**src/rtl/add_sub_pkg.sv**
```systemverilog
// Shared types and helpers for the chunked adder/subtractor.
package add_sub_pkg;

    // Operation sequencer states.
    typedef enum logic [1:0] {
        IDLE = 2'd0,
        BUSY = 2'd1,
        DONE = 2'd2
    } state_t;

    // Number of CHUNK-wide slices in a WIDTH-wide operand.
    function automatic int calc_nchunk(input int width, input int chunk);
        return width / chunk;
    endfunction

    // Width of the chunk index; never narrower than one bit.
    function automatic int calc_idx_w(input int nchunk);
        return (nchunk > 1) ? $clog2(nchunk) : 1;
    endfunction

    // Signed overflow: both operands agree in sign but the result does not.
    // m_msb is the MSB of the (possibly inverted) second operand.
    function automatic logic calc_overflow(input logic a_msb, input logic m_msb,
                                           input logic r_msb);
        return (a_msb == m_msb) && (r_msb != a_msb);
    endfunction

endpackage

```
**src/rtl/add_chunk.sv**
```systemverilog
// CHUNK-bit ripple adder slice; the only long combinational path of the block.
module add_chunk #(
    parameter int CHUNK = 8
) (
    input  logic [CHUNK-1:0] a,
    input  logic [CHUNK-1:0] b,
    input  logic             cin,
    output logic [CHUNK-1:0] sum,
    output logic             cout
);

    // Plain addition with carry in; maps to a CHUNK-stage carry chain.
    assign {cout, sum} = {1'b0, a} + {1'b0, b} + {{CHUNK{1'b0}}, cin};

endmodule

```
**src/rtl/chunked_add_sub.sv**
```systemverilog
// Multi-cycle two's-complement adder/subtractor, CHUNK bits per clock,
// least-significant chunk first, with carry/overflow/zero/negative flags.
//
// Handshake: an operation is accepted on a rising edge where in_valid and
// in_ready are both 1; a result is consumed on a rising edge where out_valid
// and out_ready are both 1. in_ready and out_valid are pure decodes of the
// registered state, so neither depends combinationally on any input.
module chunked_add_sub
    import add_sub_pkg::*;
#(
    parameter int WIDTH = 32,
    parameter int CHUNK = 8
) (
    input  logic             clk,
    input  logic             rst_n,
    input  logic             in_valid,
    output logic             in_ready,
    input  logic [WIDTH-1:0] a,
    input  logic [WIDTH-1:0] b,
    input  logic             op_sub,
    output logic             out_valid,
    input  logic             out_ready,
    output logic [WIDTH-1:0] result,
    output logic             carry_out,
    output logic             overflow,
    output logic             zero,
    output logic             negative
);

    localparam int NCHUNK = calc_nchunk(WIDTH, CHUNK);
    localparam int IDXW   = calc_idx_w(NCHUNK);

    // state is the observable sequencer state for checkers.
    state_t           state;
    state_t           state_nxt;

    logic [WIDTH-1:0] a_q;        // captured first operand
    logic [WIDTH-1:0] m_q;        // captured second operand, inverted for subtract
    logic [WIDTH-1:0] work_q;     // partial sum, kept internal until complete
    logic [WIDTH-1:0] work_nxt;
    logic             carry_q;
    logic [IDXW-1:0]  idx_q;
    logic             last_chunk;

    logic [CHUNK-1:0] a_ch;
    logic [CHUNK-1:0] m_ch;
    logic [CHUNK-1:0] sum_ch;
    logic             cout_ch;

    assign last_chunk = (idx_q == IDXW'(NCHUNK - 1));

    // Select the current chunk of each operand and merge its sum into the partial result.
    always_comb begin
        a_ch     = '0;
        m_ch     = '0;
        work_nxt = work_q;
        for (int k = 0; k < NCHUNK; k++) begin
            if (idx_q == IDXW'(k)) begin
                a_ch                         = a_q[k*CHUNK +: CHUNK];
                m_ch                         = m_q[k*CHUNK +: CHUNK];
                work_nxt[k*CHUNK +: CHUNK]   = sum_ch;
            end
        end
    end

    add_chunk #(.CHUNK(CHUNK)) u_add_chunk (
        .a    (a_ch),
        .b    (m_ch),
        .cin  (carry_q),
        .sum  (sum_ch),
        .cout (cout_ch)
    );

    // Next-state decode: accept in IDLE, step through chunks, hold in DONE until consumed.
    always_comb begin
        state_nxt = state;
        case (state)
            IDLE:    if (in_valid)   state_nxt = BUSY;
            BUSY:    if (last_chunk) state_nxt = DONE;
            DONE:    if (out_ready)  state_nxt = IDLE;
            default:                 state_nxt = IDLE;
        endcase
    end

    // State register; reset abandons any operation in flight.
    always_ff @(posedge clk or negedge rst_n) begin
        if (!rst_n) state <= IDLE;
        else        state <= state_nxt;
    end

    // Operand capture and per-chunk accumulation.
    always_ff @(posedge clk or negedge rst_n) begin
        if (!rst_n) begin
            a_q     <= '0;
            m_q     <= '0;
            work_q  <= '0;
            carry_q <= 1'b0;
            idx_q   <= '0;
        end else if (state == IDLE) begin
            if (in_valid) begin
                a_q     <= a;
                m_q     <= op_sub ? ~b : b;
                carry_q <= op_sub;
                work_q  <= '0;
                idx_q   <= '0;
            end
        end else if (state == BUSY) begin
            work_q  <= work_nxt;
            carry_q <= cout_ch;
            idx_q   <= idx_q + IDXW'(1);
        end
    end

    // Result and flags latch only on the final chunk, so no partial value is ever visible.
    always_ff @(posedge clk or negedge rst_n) begin
        if (!rst_n) begin
            result    <= '0;
            carry_out <= 1'b0;
            overflow  <= 1'b0;
            zero      <= 1'b0;
            negative  <= 1'b0;
        end else if (state == BUSY && last_chunk) begin
            result    <= work_nxt;
            carry_out <= cout_ch;
            overflow  <= calc_overflow(a_q[WIDTH-1], m_q[WIDTH-1], work_nxt[WIDTH-1]);
            zero      <= (work_nxt == '0);
            negative  <= work_nxt[WIDTH-1];
        end
    end

    assign in_ready  = (state == IDLE);
    assign out_valid = (state == DONE);

endmodule

```
**config.mk**
```make
export PLATFORM = asap7
export DESIGN_NAME = chunked_add_sub
export DESIGN_NICKNAME = d
export VERILOG_FILES = /design/src/rtl/add_sub_pkg.sv /design/src/rtl/add_chunk.sv /design/src/rtl/chunked_add_sub.sv
export SDC_FILE = /design/constraint.sdc
export NUM_CORES = 1
export LEC_CHECK = 0
export BUFFER_PORTS_ARGS = -buffer_cell BUFx2_ASAP7_75t_R
export CELL_PAD_IN_SITES_DETAIL_PLACEMENT = 1
export CELL_PAD_IN_SITES_GLOBAL_PLACEMENT = 2
export CORE_MARGIN = 1
export CORE_UTILIZATION = 43
export CORNER = BC
export DETAILED_ROUTE_END_ITERATION = 7
export PLACE_DENSITY_LB_ADDON = 0.05
export SLEW_MARGIN = 20
export SYNTH_ARGS = -nofsm -noshare
export SYNTH_HDL_FRONTEND = slang
export SYNTH_HIERARCHICAL = 1
export SYNTH_MINIMUM_KEEP_SIZE = 0
export SYNTH_SLANG_ARGS = --single-unit
export TNS_END_PERCENT = 100
```
**constraint.sdc**
```tcl
# times in ps, capacitances in fF
create_clock -name clk -period 825 [get_ports clk]
set_clock_uncertainty 20 [all_clocks]
set_input_delay 165 -clock clk [delete_from_list [all_inputs] [get_ports clk]]
set_output_delay 165 -clock clk [all_outputs]
set_load 3 [all_outputs]
```
* After elaboration in Yosys (flattened, before gate mapping)
Index checks and enable logic that the tools add are counted.
Operators by class: add/sub/neg operators 3, equal/unequal tests 10, multiplexer cells 26, bitwise operators 1, reductions and logical operators 9
Operator list (number):
- $mux W32 | 4
- $mux W8 | 12
- $logic_not A32 Y1 | 1
- $not A32 Y32 | 1
- $mux W2 | 6
- $add A8 B8 Y9 | 1
- $add A9 B1 Y9 | 1
- $eq A2 B2 Y1 const B | 3
- $pmux W2 S3 | 1
- $eq A2 B1 Y1 const B | 2
- $logic_not A2 Y1 | 2
- $ne A2 B2 Y1 const B | 2
- $reduce_and A2 Y1 | 2
- $mux W1 | 3
- $reduce_and A3 Y1 | 1
- $add A2 B1 Y2 const B | 1
- $logic_and A1 B1 Y1 | 2
- $ne A2 B1 Y1 const B | 1
- $reduce_bool A2 Y1 | 1
- $eq A1 B1 Y1 | 1
- $ne A1 B1 Y1 | 1
Storage, ports and cells: register bits after elaboration 137, bits of input ports 69, output and inout bits 38, word-level logic and storage cells 60

* Logic depth before layout (Yosys ltp)
Gate-level depths: netlist of the first run.
word-level depth 10, depth in mapped cells 20

* By module
Netlist of the first run, hierarchy kept.
By module, submodules not included:
- chunked_add_sub | times used 1, cells an instance 707, area each 102.352 sq um
- add_chunk | times used 1, cells an instance 46, area each 5.599 sq um

* Worst setup path before layout of the first run
Ideal clock, no wire load.
path type reg-to-reg, start register idx_q[0], end register zero, setup time 15.0 ps, data arrival time 404.3 ps, data required time 790.0 ps, slack 385.8 ps, stages on the path, launching flop included 21, clock period less this slack 439.2 ps, cells stage by stage DFFASRHQNx1 > BUFx6f > BUFx12f > BUFx3 > BUFx2 > NOR2x1 > AO21x1 > AO21x1 > FAx1 > INVx3 > FAx1 > INVx1 > MAJx2 > MAJx2 > AO21x1 > XOR2x2 > OR5x1 > AO21x1 > OAI21x1 > OA211x2 > AO32x1
On the way: longest elaborated chain between the ends 9, elaborated cells between the ends (all ways) 20, those cells by class add/sub: 2; eq/ne: 3; mux: 12; reduce/logical: 3
RTL lines:
- start, declared | RTL line chunked_add_sub.sv:42 | logic [IDXW-1:0] idx_q;
- start signal, assigned | RTL line chunked_add_sub.sv:110 | idx_q <= idx_q + IDXW'(1);
- $logic_not A2 Y1 | RTL line chunked_add_sub.sv:58 | if (idx_q == IDXW'(k)) begin
- $mux W8 (3 in a row) | RTL line chunked_add_sub.sv:58
- $mux W8 (*) | RTL line chunked_add_sub.sv:58
- named net m_ch[0] | RTL line chunked_add_sub.sv:46 | logic [CHUNK-1:0] m_ch;
- $add A8 B8 Y9 (*) | RTL line add_chunk.sv:13 | assign {cout, sum} = {1'b0, a} + {1'b0, b} + {{CHUNK{1'b0}}, cin};
- $add A9 B1 Y9 (*) | RTL line add_chunk.sv:13
- named net sum_ch[6] | RTL line chunked_add_sub.sv:47 | logic [CHUNK-1:0] sum_ch;
- $mux W8 | RTL line chunked_add_sub.sv:58
- $logic_not A32 Y1 (*) | RTL line chunked_add_sub.sv:126 | zero <= (work_nxt == '0);
- end signal, assigned | RTL line chunked_add_sub.sv:126
- end, declared | RTL line chunked_add_sub.sv:26 | output logic zero,
Mark *: on every way through the listed nets, which the timed path passes. The rest lies on a longest branch. A chain may end at the register's enable or synchronous reset.

* Worst setup path after layout of the first run
start register idx_q[0], end register zero
On the way: longest elaborated chain between the ends 9, elaborated cells between the ends (all ways) 20, those cells by class add/sub: 2; eq/ne: 3; mux: 12; reduce/logical: 3
RTL lines:
- $logic_not A2 Y1 | RTL line chunked_add_sub.sv:58
- $mux W8 (3 in a row) | RTL line chunked_add_sub.sv:58
- $mux W8 (*) | RTL line chunked_add_sub.sv:58
- named net a_ch[0] | RTL line chunked_add_sub.sv:45 | logic [CHUNK-1:0] a_ch;
- $add A8 B8 Y9 (*) | RTL line add_chunk.sv:13
- $add A9 B1 Y9 (*) | RTL line add_chunk.sv:13
- named net sum_ch[6] | RTL line chunked_add_sub.sv:47
- $mux W8 | RTL line chunked_add_sub.sv:58
- $logic_not A32 Y1 (*) | RTL line chunked_add_sub.sv:126
Marks and branches as above.

==> metrics.md, run 1 <==
| Metric | Value |
|---|---|
| Fraction of the core area covered by cells at the end of the flow | `0.513` |
| Top cell type's share of synthesized area | `0.474` |
| CTS resizes | `0` |
| Register bit total from synthesis | `135` |
| Total Routing Usage GR | `0.0905` |
| Fraction of the yosys area taken by sequential cells | `0.474` |
| Setup crit start | `idx_q[0]` |
| Share of flip-flops with an asynchronous set or reset | `1.00` |
| Leading post-synthesis cells by cell area | `DFFASRHQNx1, AO21x1, NAND2x1` |
| Count leader, synth | `DFFASRHQNx1` |
| Pleak | `0.0638 uW` |
| Ratio of cells with drive above 1 in the final layout | `0.334` |
| H-Tree Level Count | `4` |
| Slew Limit Headroom | `0.312` |
| Synth cell count leaders | `DFFASRHQNx1, INVx1, AO21x1` |
| Data required time of the critical path | `853 ps` |
| Primary FF master, synth | `DFFASRHQNx1` |
| Setup repair after global routing missed its margin | `no` |
| Root Buffer | `BUFx4` |
| Worst Hold Depth | `1` |
| Worst reg2reg path startpoint | `idx_q[0]` |
| Slowest cell on the critical path | `DFFASRHQNx1` |
| Hold path startpoint | `work_q[20]` |
| Final antenna-violating net count | `0` |
| Cell type with the highest aggregate area in the netlist | `DFFASRHQNx1` |
| Final worst-path setup slack | `301 ps` |
| Fraction of the mapped netlist area in adder cells | `0.0123` |
| VDD IR max | `4700 uV` |
| Arrival time at the worst endpoint | `551 ps` |
| Maximum number of pins on one net before global-route repair | `72` |
| R2R Setup Slk | `301 ps` |
| HPWL after detailed placement | `1.74 mm` |
| Final critical-path required period | `524 ps` |
| Number of clock sinks | `135` |
| Fin crit share | `0.635` |
| Count of input and output buffers | `106` |
| Xor-xnor portion of the synthesized cell area | `0.0639` |
| Post-Synthesis Cells | `753` |
| Die area | `318 um^2` |
| Clock tree from TritonCTS | `done` |
| Worst Reg2Reg Path Length in Cells | `17` |
| Post-placement cell count | `1066` |
| Worst flop-to-flop path endpoint | `zero` |
| Worst-margin pin slew | `220 ps` |
| Maximum count of clock buffers along a single path | `2` |
| Layout overhead on the synthesized area | `17.4%` |
| Global-route wire length before repair | `3.74 mm` |
| Type of the worst min-delay path | `flop to flop` |
| Clk Latency, worst-skew pair | `63 ps` |
| Number of vias after detailed routing | `7301` |
| Cell Count, Final, Fillers Out | `1096` |
| Height of the chip | `17.8 um` |
| Hold Violations, Final | `0` |
| Largest family of logic cells by synthesized area | `compound AO/OA/AOI/OAI gates` |
| Post-Syn Area | `108 um^2` |
| I/O pin count | `107` |
| Area fraction in compound gates after synthesis | `0.207` |
| Run status | `completed` |
| Count of standard-cell rows | `58` |
| Amount of wire on M3 after detailed routing | `1.23 mm` |
| Most prevalent standard cell on the critical path | `AO21x1` |
| Post-synthesis share of cell area spent on and, or, nand and nor gates | `0.162` |
| Endpoint class of the critical path | `flop` |
| Average cell area after synthesis | `0.143 um^2` |
| Overall routed net length | `2.36 mm` |
| Number of design rule violations left after detail routing | `0` |
| Number of global-route vias before repair | `7329` |
| Max Cap Violations | `0` |
| Max stage delay on crit path | `83 ps` |
| Final setup TNS | `0 ps` |
| Count of unique library cells instantiated by Yosys | `37` |
| Vias per cell | `6.66` |
| Worst Path Max Fanout | `57` |
| Largest delay contributor family on the critical path | `buffers and inverters` |
| Highest attainable clock frequency | `1910 MHz` |
| Routed wirelength normalized by instance count | `2.15 um` |
| Routability Congestion | `0.607` |
| Path type of the worst setup path | `flop to flop` |
| Critical path cell sequence | `BUFx3 -> INVx3 -> OAI21x1 -> AO21x1 -> FAx1 -> INVx3 -> FAx1 -> INVx1 -> MAJx2 -> MAJx2 -> AO21x1 -> XOR2x2 -> OR5x1 -> AO21x1 -> OAI21x1 -> OA211x2 -> AO32x1` |
| Count of antenna diodes in the layout | `0` |
| Count of yosys warnings during synthesis | `33` |
| Total CTS buffers | `17` |
| Number of logic stages on the critical path including buffering | `17` |
| Clock-pin slew on the worst setup and hold paths | `12 ps` |
| Crit path launch type | `flop` |
| CTS Hold Buffers Added | `0` |
| Setup repair bufs after CTS | `0` |
| Grt total ovfl | `0` |
| Setup violations, final | `0` |
| Final net count | `1040` |
| DP Worst Slack | `315 ps` |
| P per Cell Area | `14400 nW/um^2` |
| Iteration count of the initial detailed-routing pass | `4` |
| Wire length the detailed router placed on M2 | `905 um` |
| Die boundary width | `17.8 um` |
| Pins over their slew limit | `0` |
| Highest routed metal layer | `M5` |
| Starting DRC count in detailed routing | `181` |
| Worst setup path end | `zero` |
| Initial cell density of the core | `0.437` |
| Routed wl M4 | `145 um` |
| Buffer and inverter count on the worst path | `4` |
| Std-Cell Core Area | `247 um^2` |
==> routing by layer <==
metal,vias to the layer above,track usage
M7,-,0
M2,4123,0.202
M4,76,0.0251
M5,0,0.0237
M6,0,0
M1,2763,-
M3,339,0.191
==> cell type report <==
type                       instances  area (um^2)
fill                            1709          120
sequential                       135         51.2
multi-input combinational        464         48.1
timing repair buffer             112         8.47
tie                              135         5.90
inverter                         104         4.68
clock buffer                      21         4.24
tap                              116         3.38
clock inverter                     9        0.787
==> worst reg2reg max path, delay by kind of cell, from the launching register on <==
kind	cells	stage delay, ps
adder cells (fa/ha/maj)	4	91
XOR/XNOR	1	26
flip-flops	1	83
AND/OR/NAND/NOR	1	35
buffers and inverters	4	144
AO/OA/AOI/OAI	7	111
==> power breakdown <==
| group | total, uW | internal (uW) | switching (uW) |
|---|---|---|---|
| Combinational | 1080 | 504 | 575 |
| Clock | 256 | 151 | 105 |
| Sequential | 486 | 401 | 85.5 |
| Total | 1820 | 1060 | 766 |
==> worst min path at each step <==
stage | end | slack, ps
after global placement | work_q[20] | 19
after detailed placement | work_q[20] | 19
after CTS | work_q[20] | 20
after global routing | work_q[20] | 20
after floorplan | work_q[20] | 17
final | work_q[20] | 21
==> per-stage QoR <==
stage               power [uW]  area (um^2)  hold slack [ps]
floorplan                 1420          114             17.1
global placement          1550          121             18.9
detailed placement        1570          122             18.9
CTS                       1830          127             19.9
global route              1890          127             20.4
finish                    1820          127             21.0
==> layout by cell type (no fill, tap or decap), types with 3 or more instances in the layout <==
cell         instances
TIEHIx1            135
AND2x2              30
DFFASRHQNx1        135
INVx3                6
OR5x1                5
OR2x2               10
NOR2x1              39
XNOR2x2             18
BUFx3                5
AND4x1               3
OAI21x1             12
AND3x1               7
OR3x1                5
NAND2x1             82
XOR2x2              25
BUFx2              105
OA211x2             23
AO21x1              91
OA21x2              60
BUFx10              16
INVx1               99
AO32x1              27
BUFx12               4
INVx5                4
MAJx2                7
==> registers in the layout, indices dropped and copies added (netlist names) <==
signal / count
overflow: 1
idx_q: 2
work_q: 31
state: 2
carry_q: 1
result: 32
a_q: 32
carry_out: 1
zero: 1
m_q: 32
==> cell families (layout without fill, tap and decap cells) <==
logic type | after synthesis | in the layout
other cells | 1 | 135
fa+ha+maj | 9 | 9
compound gates | 220 | 220
xor+xnor | 43 | 43
simple gates | 192 | 192
buf+inv | 153 | 246
flops | 135 | 135
Note: power is estimated with default switching activity, not from simulation.
==> run 2: changes to the inputs <==
--- a/config.mk
+++ b/config.mk
@@ -9,7 +9,7 @@
 export CELL_PAD_IN_SITES_DETAIL_PLACEMENT = 1
 export CELL_PAD_IN_SITES_GLOBAL_PLACEMENT = 2
 export CORE_MARGIN = 1
-export CORE_UTILIZATION = 43
+export CORE_UTILIZATION = 36
 export CORNER = BC
 export DETAILED_ROUTE_END_ITERATION = 7
 export PLACE_DENSITY_LB_ADDON = 0.05
==> constraint.sdc (replaced) <==
# times in ps, capacitances in fF
create_clock -name clk -period 430 [get_ports clk]
set_clock_uncertainty 20 [all_clocks]
set_input_delay 86 -clock clk [delete_from_list [all_inputs] [get_ports clk]]
set_output_delay 86 -clock clk [all_outputs]
set_load 3 [all_outputs]
==> run 2 against run 1 <==
Worst hold slack worse by 5.9 ps. Final cell count is 2.0% higher. Clock power increased by 100%. Die area grew 17%. Non-clock buffer count up 10. Highest routed layer unchanged.
==> metrics.md, run 2 (synthesized netlist as in run 1, its figures left out) <==
| Metric | Value |
|---|---|
| Run status | `completed` |
| Largest registers in the final layout | `a_q x32, m_q x32, result x32` |
| Endpoint class of the critical path | `flop` |
| Buffer and inverter count on the worst path | `5` |
| Global-route wire length before repair | `3.87 mm` |
| Share of power burned in registers | `0.257` |
| Dpl cell area | `123 um^2` |
| Clk Latency, worst-skew pair | `63 ps` |
| Highest attainable clock frequency | `2460 MHz` |
| Sw Ratio | `0.420` |
| I/O pin count | `107` |
| Grt total ovfl | `0` |
| Worst Path Max Fanout | `14` |
| CTS Hold Buffers Added | `0` |
| Maximum count of clock buffers along a single path | `2` |
| Iteration count of the initial detailed-routing pass | `4` |
| Routability Congestion | `0.581` |
| Leading cell types in the layout, fill and taps excluded | `DFFASRHQNx1, TIEHIx1, BUFx2` |
| Post-placement cell count | `1085` |
| Die boundary width | `19.3 um` |
| Fin crit share | `0.946` |
| Hold Violations, Final | `0` |
| Max stage delay on crit path | `47 ps` |
| Final net count | `1050` |
| Count of antenna diodes in the layout | `0` |
| Maximum number of pins on one net before global-route repair | `66` |
| Critical path cell sequence | `BUFx6f -> BUFx6f -> INVx3 -> OAI21x1 -> AO21x1 -> FAx1 -> INVx3 -> FAx1 -> INVx1 -> MAJx2 -> MAJx2 -> AO21x1 -> XOR2x2 -> OR5x1 -> AO21x1 -> OAI21x1 -> OA211x2 -> AO32x1` |
| Total Routing Usage GR | `0.0833` |
| Data required time of the critical path | `457 ps` |
| Path type of the worst setup path | `flop to flop` |
| Setup violations, final | `0` |
| Internal | `2060 uW` |
| Slew Limit Headroom | `0.352` |
| Power share of the combinational group | `0.598` |
| M4 demand-to-capacity share in global routing | `0.0238` |
| Height of the chip | `19.3 um` |
| CTS resizes | `0` |
| Number of design rule violations left after detail routing | `0` |
| Fraction of M3 tracks used by global routing | `0.177` |
| Global Route M2 Usage | `0.182` |
| Count of standard-cell rows | `63` |
| Routed wirelength normalized by instance count | `2.21 um` |
| Overall power of the completed layout | `3560 uW` |
| Number of global-route vias before repair | `7352` |
| Final cell area excluding filler cells | `128 um^2` |
| Total CTS buffers | `17` |
| Std-Cell Core Area | `294 um^2` |
| Number of clock sinks | `135` |
| Hold WS | `15.1 ps` |
| Number of vias after detailed routing | `7261` |
| Starting DRC count in detailed routing | `183` |
| Setup repair after global routing missed its margin | `no` |
| Cell Count, Final, Fillers Out | `1118` |
| Pleak | `0.0649 uW` |
| Arrival time at the worst endpoint | `434 ps` |
| Slowest cell on the critical path | `DFFASRHQNx1` |
| H-Tree Level Count | `4` |
| Final critical-path required period | `407 ps` |
| VDD IR max | `8510 uV` |
| Root Buffer | `BUFx4` |
| Worst-margin pin slew | `207 ps` |
| Net switching power figure | `1490 uW` |
| Ratio of cells with drive above 1 in the final layout | `0.342` |
| Final antenna-violating net count | `0` |
| Crit path launch type | `flop` |
| Die area | `373 um^2` |
| Vias per cell | `6.49` |
| Wire length the detailed router placed on M2 | `977 um` |
| Max Cap Violations | `0` |
| Amount of wire on M3 after detailed routing | `1.27 mm` |
| Overall routed net length | `2.47 mm` |
| Layout overhead on the synthesized area | `18.9%` |
| Final setup TNS | `0 ps` |
| Clock tree from TritonCTS | `done` |
| Clock-pin slew on the worst setup and hold paths | `13 ps` |
| Pins over their slew limit | `0` |
| Count of input and output buffers | `106` |
| HPWL after detailed placement | `1.84 mm` |
| P per Cell Area | `27700 nW/um^2` |
| Routed wl M4 | `135 um` |
| Fraction of power consumed by the clock network | `0.145` |
| Busiest metal layer after global routing | `M2` |
| Initial cell density of the core | `0.367` |
| Most prevalent standard cell on the critical path | `AO21x1` |
| Largest delay contributor family on the critical path | `compound AO/OA/AOI/OAI gates` |
| Type of the worst min-delay path | `input port to flop` |
[run 2: path summary, 6_finish.rpt]
| check | start | endpoint | slack [ps] | cells after the start |
|---|---|---|---|---|
| setup reg to reg | idx_q[0] | zero | 23 | 18 |
| setup / recovery | idx_q[0] | zero | 23 | 18 |
| hold reg to reg | work_q[20] | work_q[20] | 19 | 1 |
| min in group asynchronous | rst_n | result[8] | 18 | 1 |
| max in group asynchronous | rst_n | a_q[25] | 280 | 2 |
| hold / removal | a[13] | a_q[13] | 15 | 2 |
[run 2: what timing repair did]
item,in CTS,in global routing
hold endpoints to repair,0,0
setup buffers,0,1
setup endpoints to repair,0,1
[run 2: routing by layer]
layer,share of wire,up-vias
M7,0,-
M6,0,0
M5,0.034,0
M4,0.055,76
M3,0.52,270
M2,0.40,4130
M1,-,2785
[run 2: cell type report]
class                   instances  area [um^2]
fillers                      1863          166
flip-flops and latches        135         51.2
multi-input cells             464         48.1
repair buffers                122         9.49
tie cells                     135         5.90
inverters                     104         4.68
clock buffers                  23         4.61
well taps                     126         3.67
clock inverters                 9        0.729
[run 2: power by group through the flow]
stage | logic (uW) | registers, uW | clock network [uW]
finish | 2130 | 912 | 517
global route | 2230 | 926 | 539
CTS | 2130 | 921 | 524
detailed placement | 2120 | 930 | 0
global placement | 2100 | 929 | 0
floorplan | 1850 | 892 | 0
[run 2: metrics by stage]
stage / util / setup WS (ps)
6_report: 0.437 / 23.1
4_1_cts: 0.436 / 9.97
2_1_floorplan: - / 0.370
5_1_grt: 0.437 / 8.56
3_3_place_gp: 0.418 / 15.8
3_5_place_dp: 0.418 / 13.9
==> run 3: changes to the inputs <==
--- a/config.mk
+++ b/config.mk
@@ -8,7 +8,7 @@
 export BUFFER_PORTS_ARGS = -buffer_cell BUFx2_ASAP7_75t_R
 export CELL_PAD_IN_SITES_DETAIL_PLACEMENT = 1
 export CELL_PAD_IN_SITES_GLOBAL_PLACEMENT = 2
-export CORE_MARGIN = 1
+export CORE_MARGIN = 1.5
 export CORE_UTILIZATION = 36
 export CORNER = BC
 export DETAILED_ROUTE_END_ITERATION = 7
==> run 3 against run 2 <==
Worst hold slack lost 0.32 ps. Final cell count unchanged. Maximum frequency shrank 0.29%. Highest routed layer unchanged. Critical endpoint unchanged. Critical path depth did not move. Setup slack worse by 1.2 ps. Largest cell class unchanged. Die area up 11%.
==> metrics.md, run 3 (synthesized netlist as in run 1, its figures left out) <==
| Metric | Value |
|---|---|
| Final setup TNS | `0 ps` |
| Setup violations, final | `0` |
| Clk Latency, worst-skew pair | `64 ps` |
| Wire length the detailed router placed on M2 | `985 um` |
| Amount of wire on M3 after detailed routing | `1.25 mm` |
| Max Cap Violations | `0` |
| Crit path launch type | `flop` |
| Root Buffer | `BUFx4` |
| Endpoint class of the critical path | `flop` |
| Number of global-route vias before repair | `7270` |
| Worst Hold Depth | `2` |
| Routed wl M4 | `144 um` |
| Run status | `completed` |
| Hold Violations, Final | `0` |
| Global-route wire length before repair | `3.90 mm` |
| Count of standard-cell rows | `63` |
| Final antenna-violating net count | `0` |
| Setup repair after global routing missed its margin | `no` |
| Pleak | `0.0644 uW` |
| Highest attainable clock frequency | `2450 MHz` |
| Dpl cell area | `123 um^2` |
| Worst setup path end | `zero` |
| Vias per cell | `6.54` |
| Number of design rule violations left after detail routing | `0` |
| Worst reg2reg path startpoint | `idx_q[0]` |
| Overall routed net length | `2.47 mm` |
| Area of the multi-input gates | `48.1 um^2` |
| Hold WS | `14.8 ps` |
| Starting DRC count in detailed routing | `194` |
| Routed wirelength normalized by instance count | `2.21 um` |
| Storage element area | `51.2 um^2` |
| HPWL after detailed placement | `1.87 mm` |
| Filler cell count in the final layout | `1857` |
| Layout overhead on the synthesized area | `18.7%` |
| CTS Hold Buffers Added | `0` |
| Clock tree from TritonCTS | `done` |
| Worst flop-to-flop path endpoint | `zero` |
| Total CTS buffers | `17` |
| Die boundary width | `20.3 um` |
| R2R Setup Slk | `22 ps` |
| Leading cell types in the layout, fill and taps excluded | `DFFASRHQNx1, TIEHIx1, BUFx2` |
| Worst Path Max Fanout | `12` |
| Std-Cell Core Area | `294 um^2` |
| Maximum count of clock buffers along a single path | `2` |
| Post-placement cell count | `1085` |
| Iteration count of the initial detailed-routing pass | `6` |
| Slew Limit Headroom | `0.509` |
| VDD IR max | `8200 uV` |
| Fin crit share | `0.949` |
| Fraction of the core area covered by cells at the end of the flow | `0.436` |
| H-Tree Level Count | `4` |
| Setup crit start | `idx_q[0]` |
| Height of the chip | `20.3 um` |
| Grt total ovfl | `0` |
| Clock-pin slew on the worst setup and hold paths | `13 ps` |
| Data required time of the critical path | `458 ps` |
| Number of clock sinks | `135` |
| Die area | `413 um^2` |
| Final cell area excluding filler cells | `128 um^2` |
| Worst Reg2Reg Path Length in Cells | `18` |
| Worst-margin pin slew | `157 ps` |
| Maximum number of pins on one net before global-route repair | `54` |
| Arrival time at the worst endpoint | `436 ps` |
| Largest registers in the final layout | `a_q x32, m_q x32, result x32` |
| Count of input and output buffers | `106` |
| Total Routing Usage GR | `0.0745` |
| I/O pin count | `107` |
| Count of antenna diodes in the layout | `0` |
| Final net count | `1050` |
| Routability Congestion | `0.574` |
| Path type of the worst setup path | `flop to flop` |
| Number of vias after detailed routing | `7315` |
| Initial cell density of the core | `0.367` |
| Pins over their slew limit | `0` |
| Ratio of cells with drive above 1 in the final layout | `0.342` |
| CTS resizes | `0` |
| Type of the worst min-delay path | `input port to flop` |
| Cell Count, Final, Fillers Out | `1118` |
| Final critical-path required period | `408 ps` |
| P per Cell Area | `27400 nW/um^2` |
run 3: area by class of cell:
| cell class | count | area share |
|---|---|---|
| flip-flops and latches | 135 | 0.399 |
| multi-input cells | 464 | 0.375 |
| repair buffers | 122 | 0.0741 |
| tie cells | 135 | 0.0461 |
| inverters | 104 | 0.0365 |
| clock buffers | 19 | 0.0295 |
| well taps | 126 | 0.0287 |
| clock inverters | 13 | 0.0107 |
run 3: worst max-delay path: stages (launching register included):
cell and delay [ps]:
DFFASRHQNx1 48, BUFx6f 21, BUFx6f 18, INVx3 7, OAI21x1 7, AO21x1 19
FAx1 25, INVx3 11, FAx1 23, INVx1 11, MAJx2 21, MAJx2 22
AO21x1 18, XOR2x2 26, OR5x1 33, AO21x1 17, OAI21x1 6, OA211x2 20
AO32x1 18
run 3: worst min-delay path by stage:
stage / from / to / slack (ps)
final: a[16] / a_q[16] / 15
after global routing: a[23] / a_q[23] / 11
after CTS: a[16] / a_q[16] / 13
after detailed placement: work_q[20] / work_q[20] / 19
after global placement: work_q[20] / work_q[20] / 19
after floorplan: work_q[20] / work_q[20] / 17
run 3: routing by layer:
layer | vias to the layer above | share of wire | track usage
M1 | 2785 | - | -
M4 | 83 | 0.058 | 0.0217
M5 | 0 | 0.037 | 0.0217
M6 | 0 | 0 | 0
M3 | 305 | 0.51 | 0.156
M2 | 4142 | 0.40 | 0.164
M7 | - | 0 | 0
run 3: repair_timing:
action / 4_1_cts / 5_1_grt
hold endpoints to repair: 0 / 0
endpoints found under the setup margin: 0 / 1
setup buffers: 0 / 1
run 3: stage by stage:
| stage | worst slack (ps) | power [uW] |
|---|---|---|
| floorplan | 0.370 | 2740 |
| global placement | 16.8 | 3030 |
| detailed placement | 12.8 | 3050 |
| CTS | 9.79 | 3530 |
| global route | 9.28 | 3660 |
| finish | 21.9 | 3510 |
run 3: report_power, final:
| group | switching (uW) | leakage (uW) | internal (uW) |
|---|---|---|---|
| sequential | 142 | 0.0155 | 768 |
| combinational | 1130 | 0.0444 | 985 |
| clock | 216 | 0.00446 | 265 |
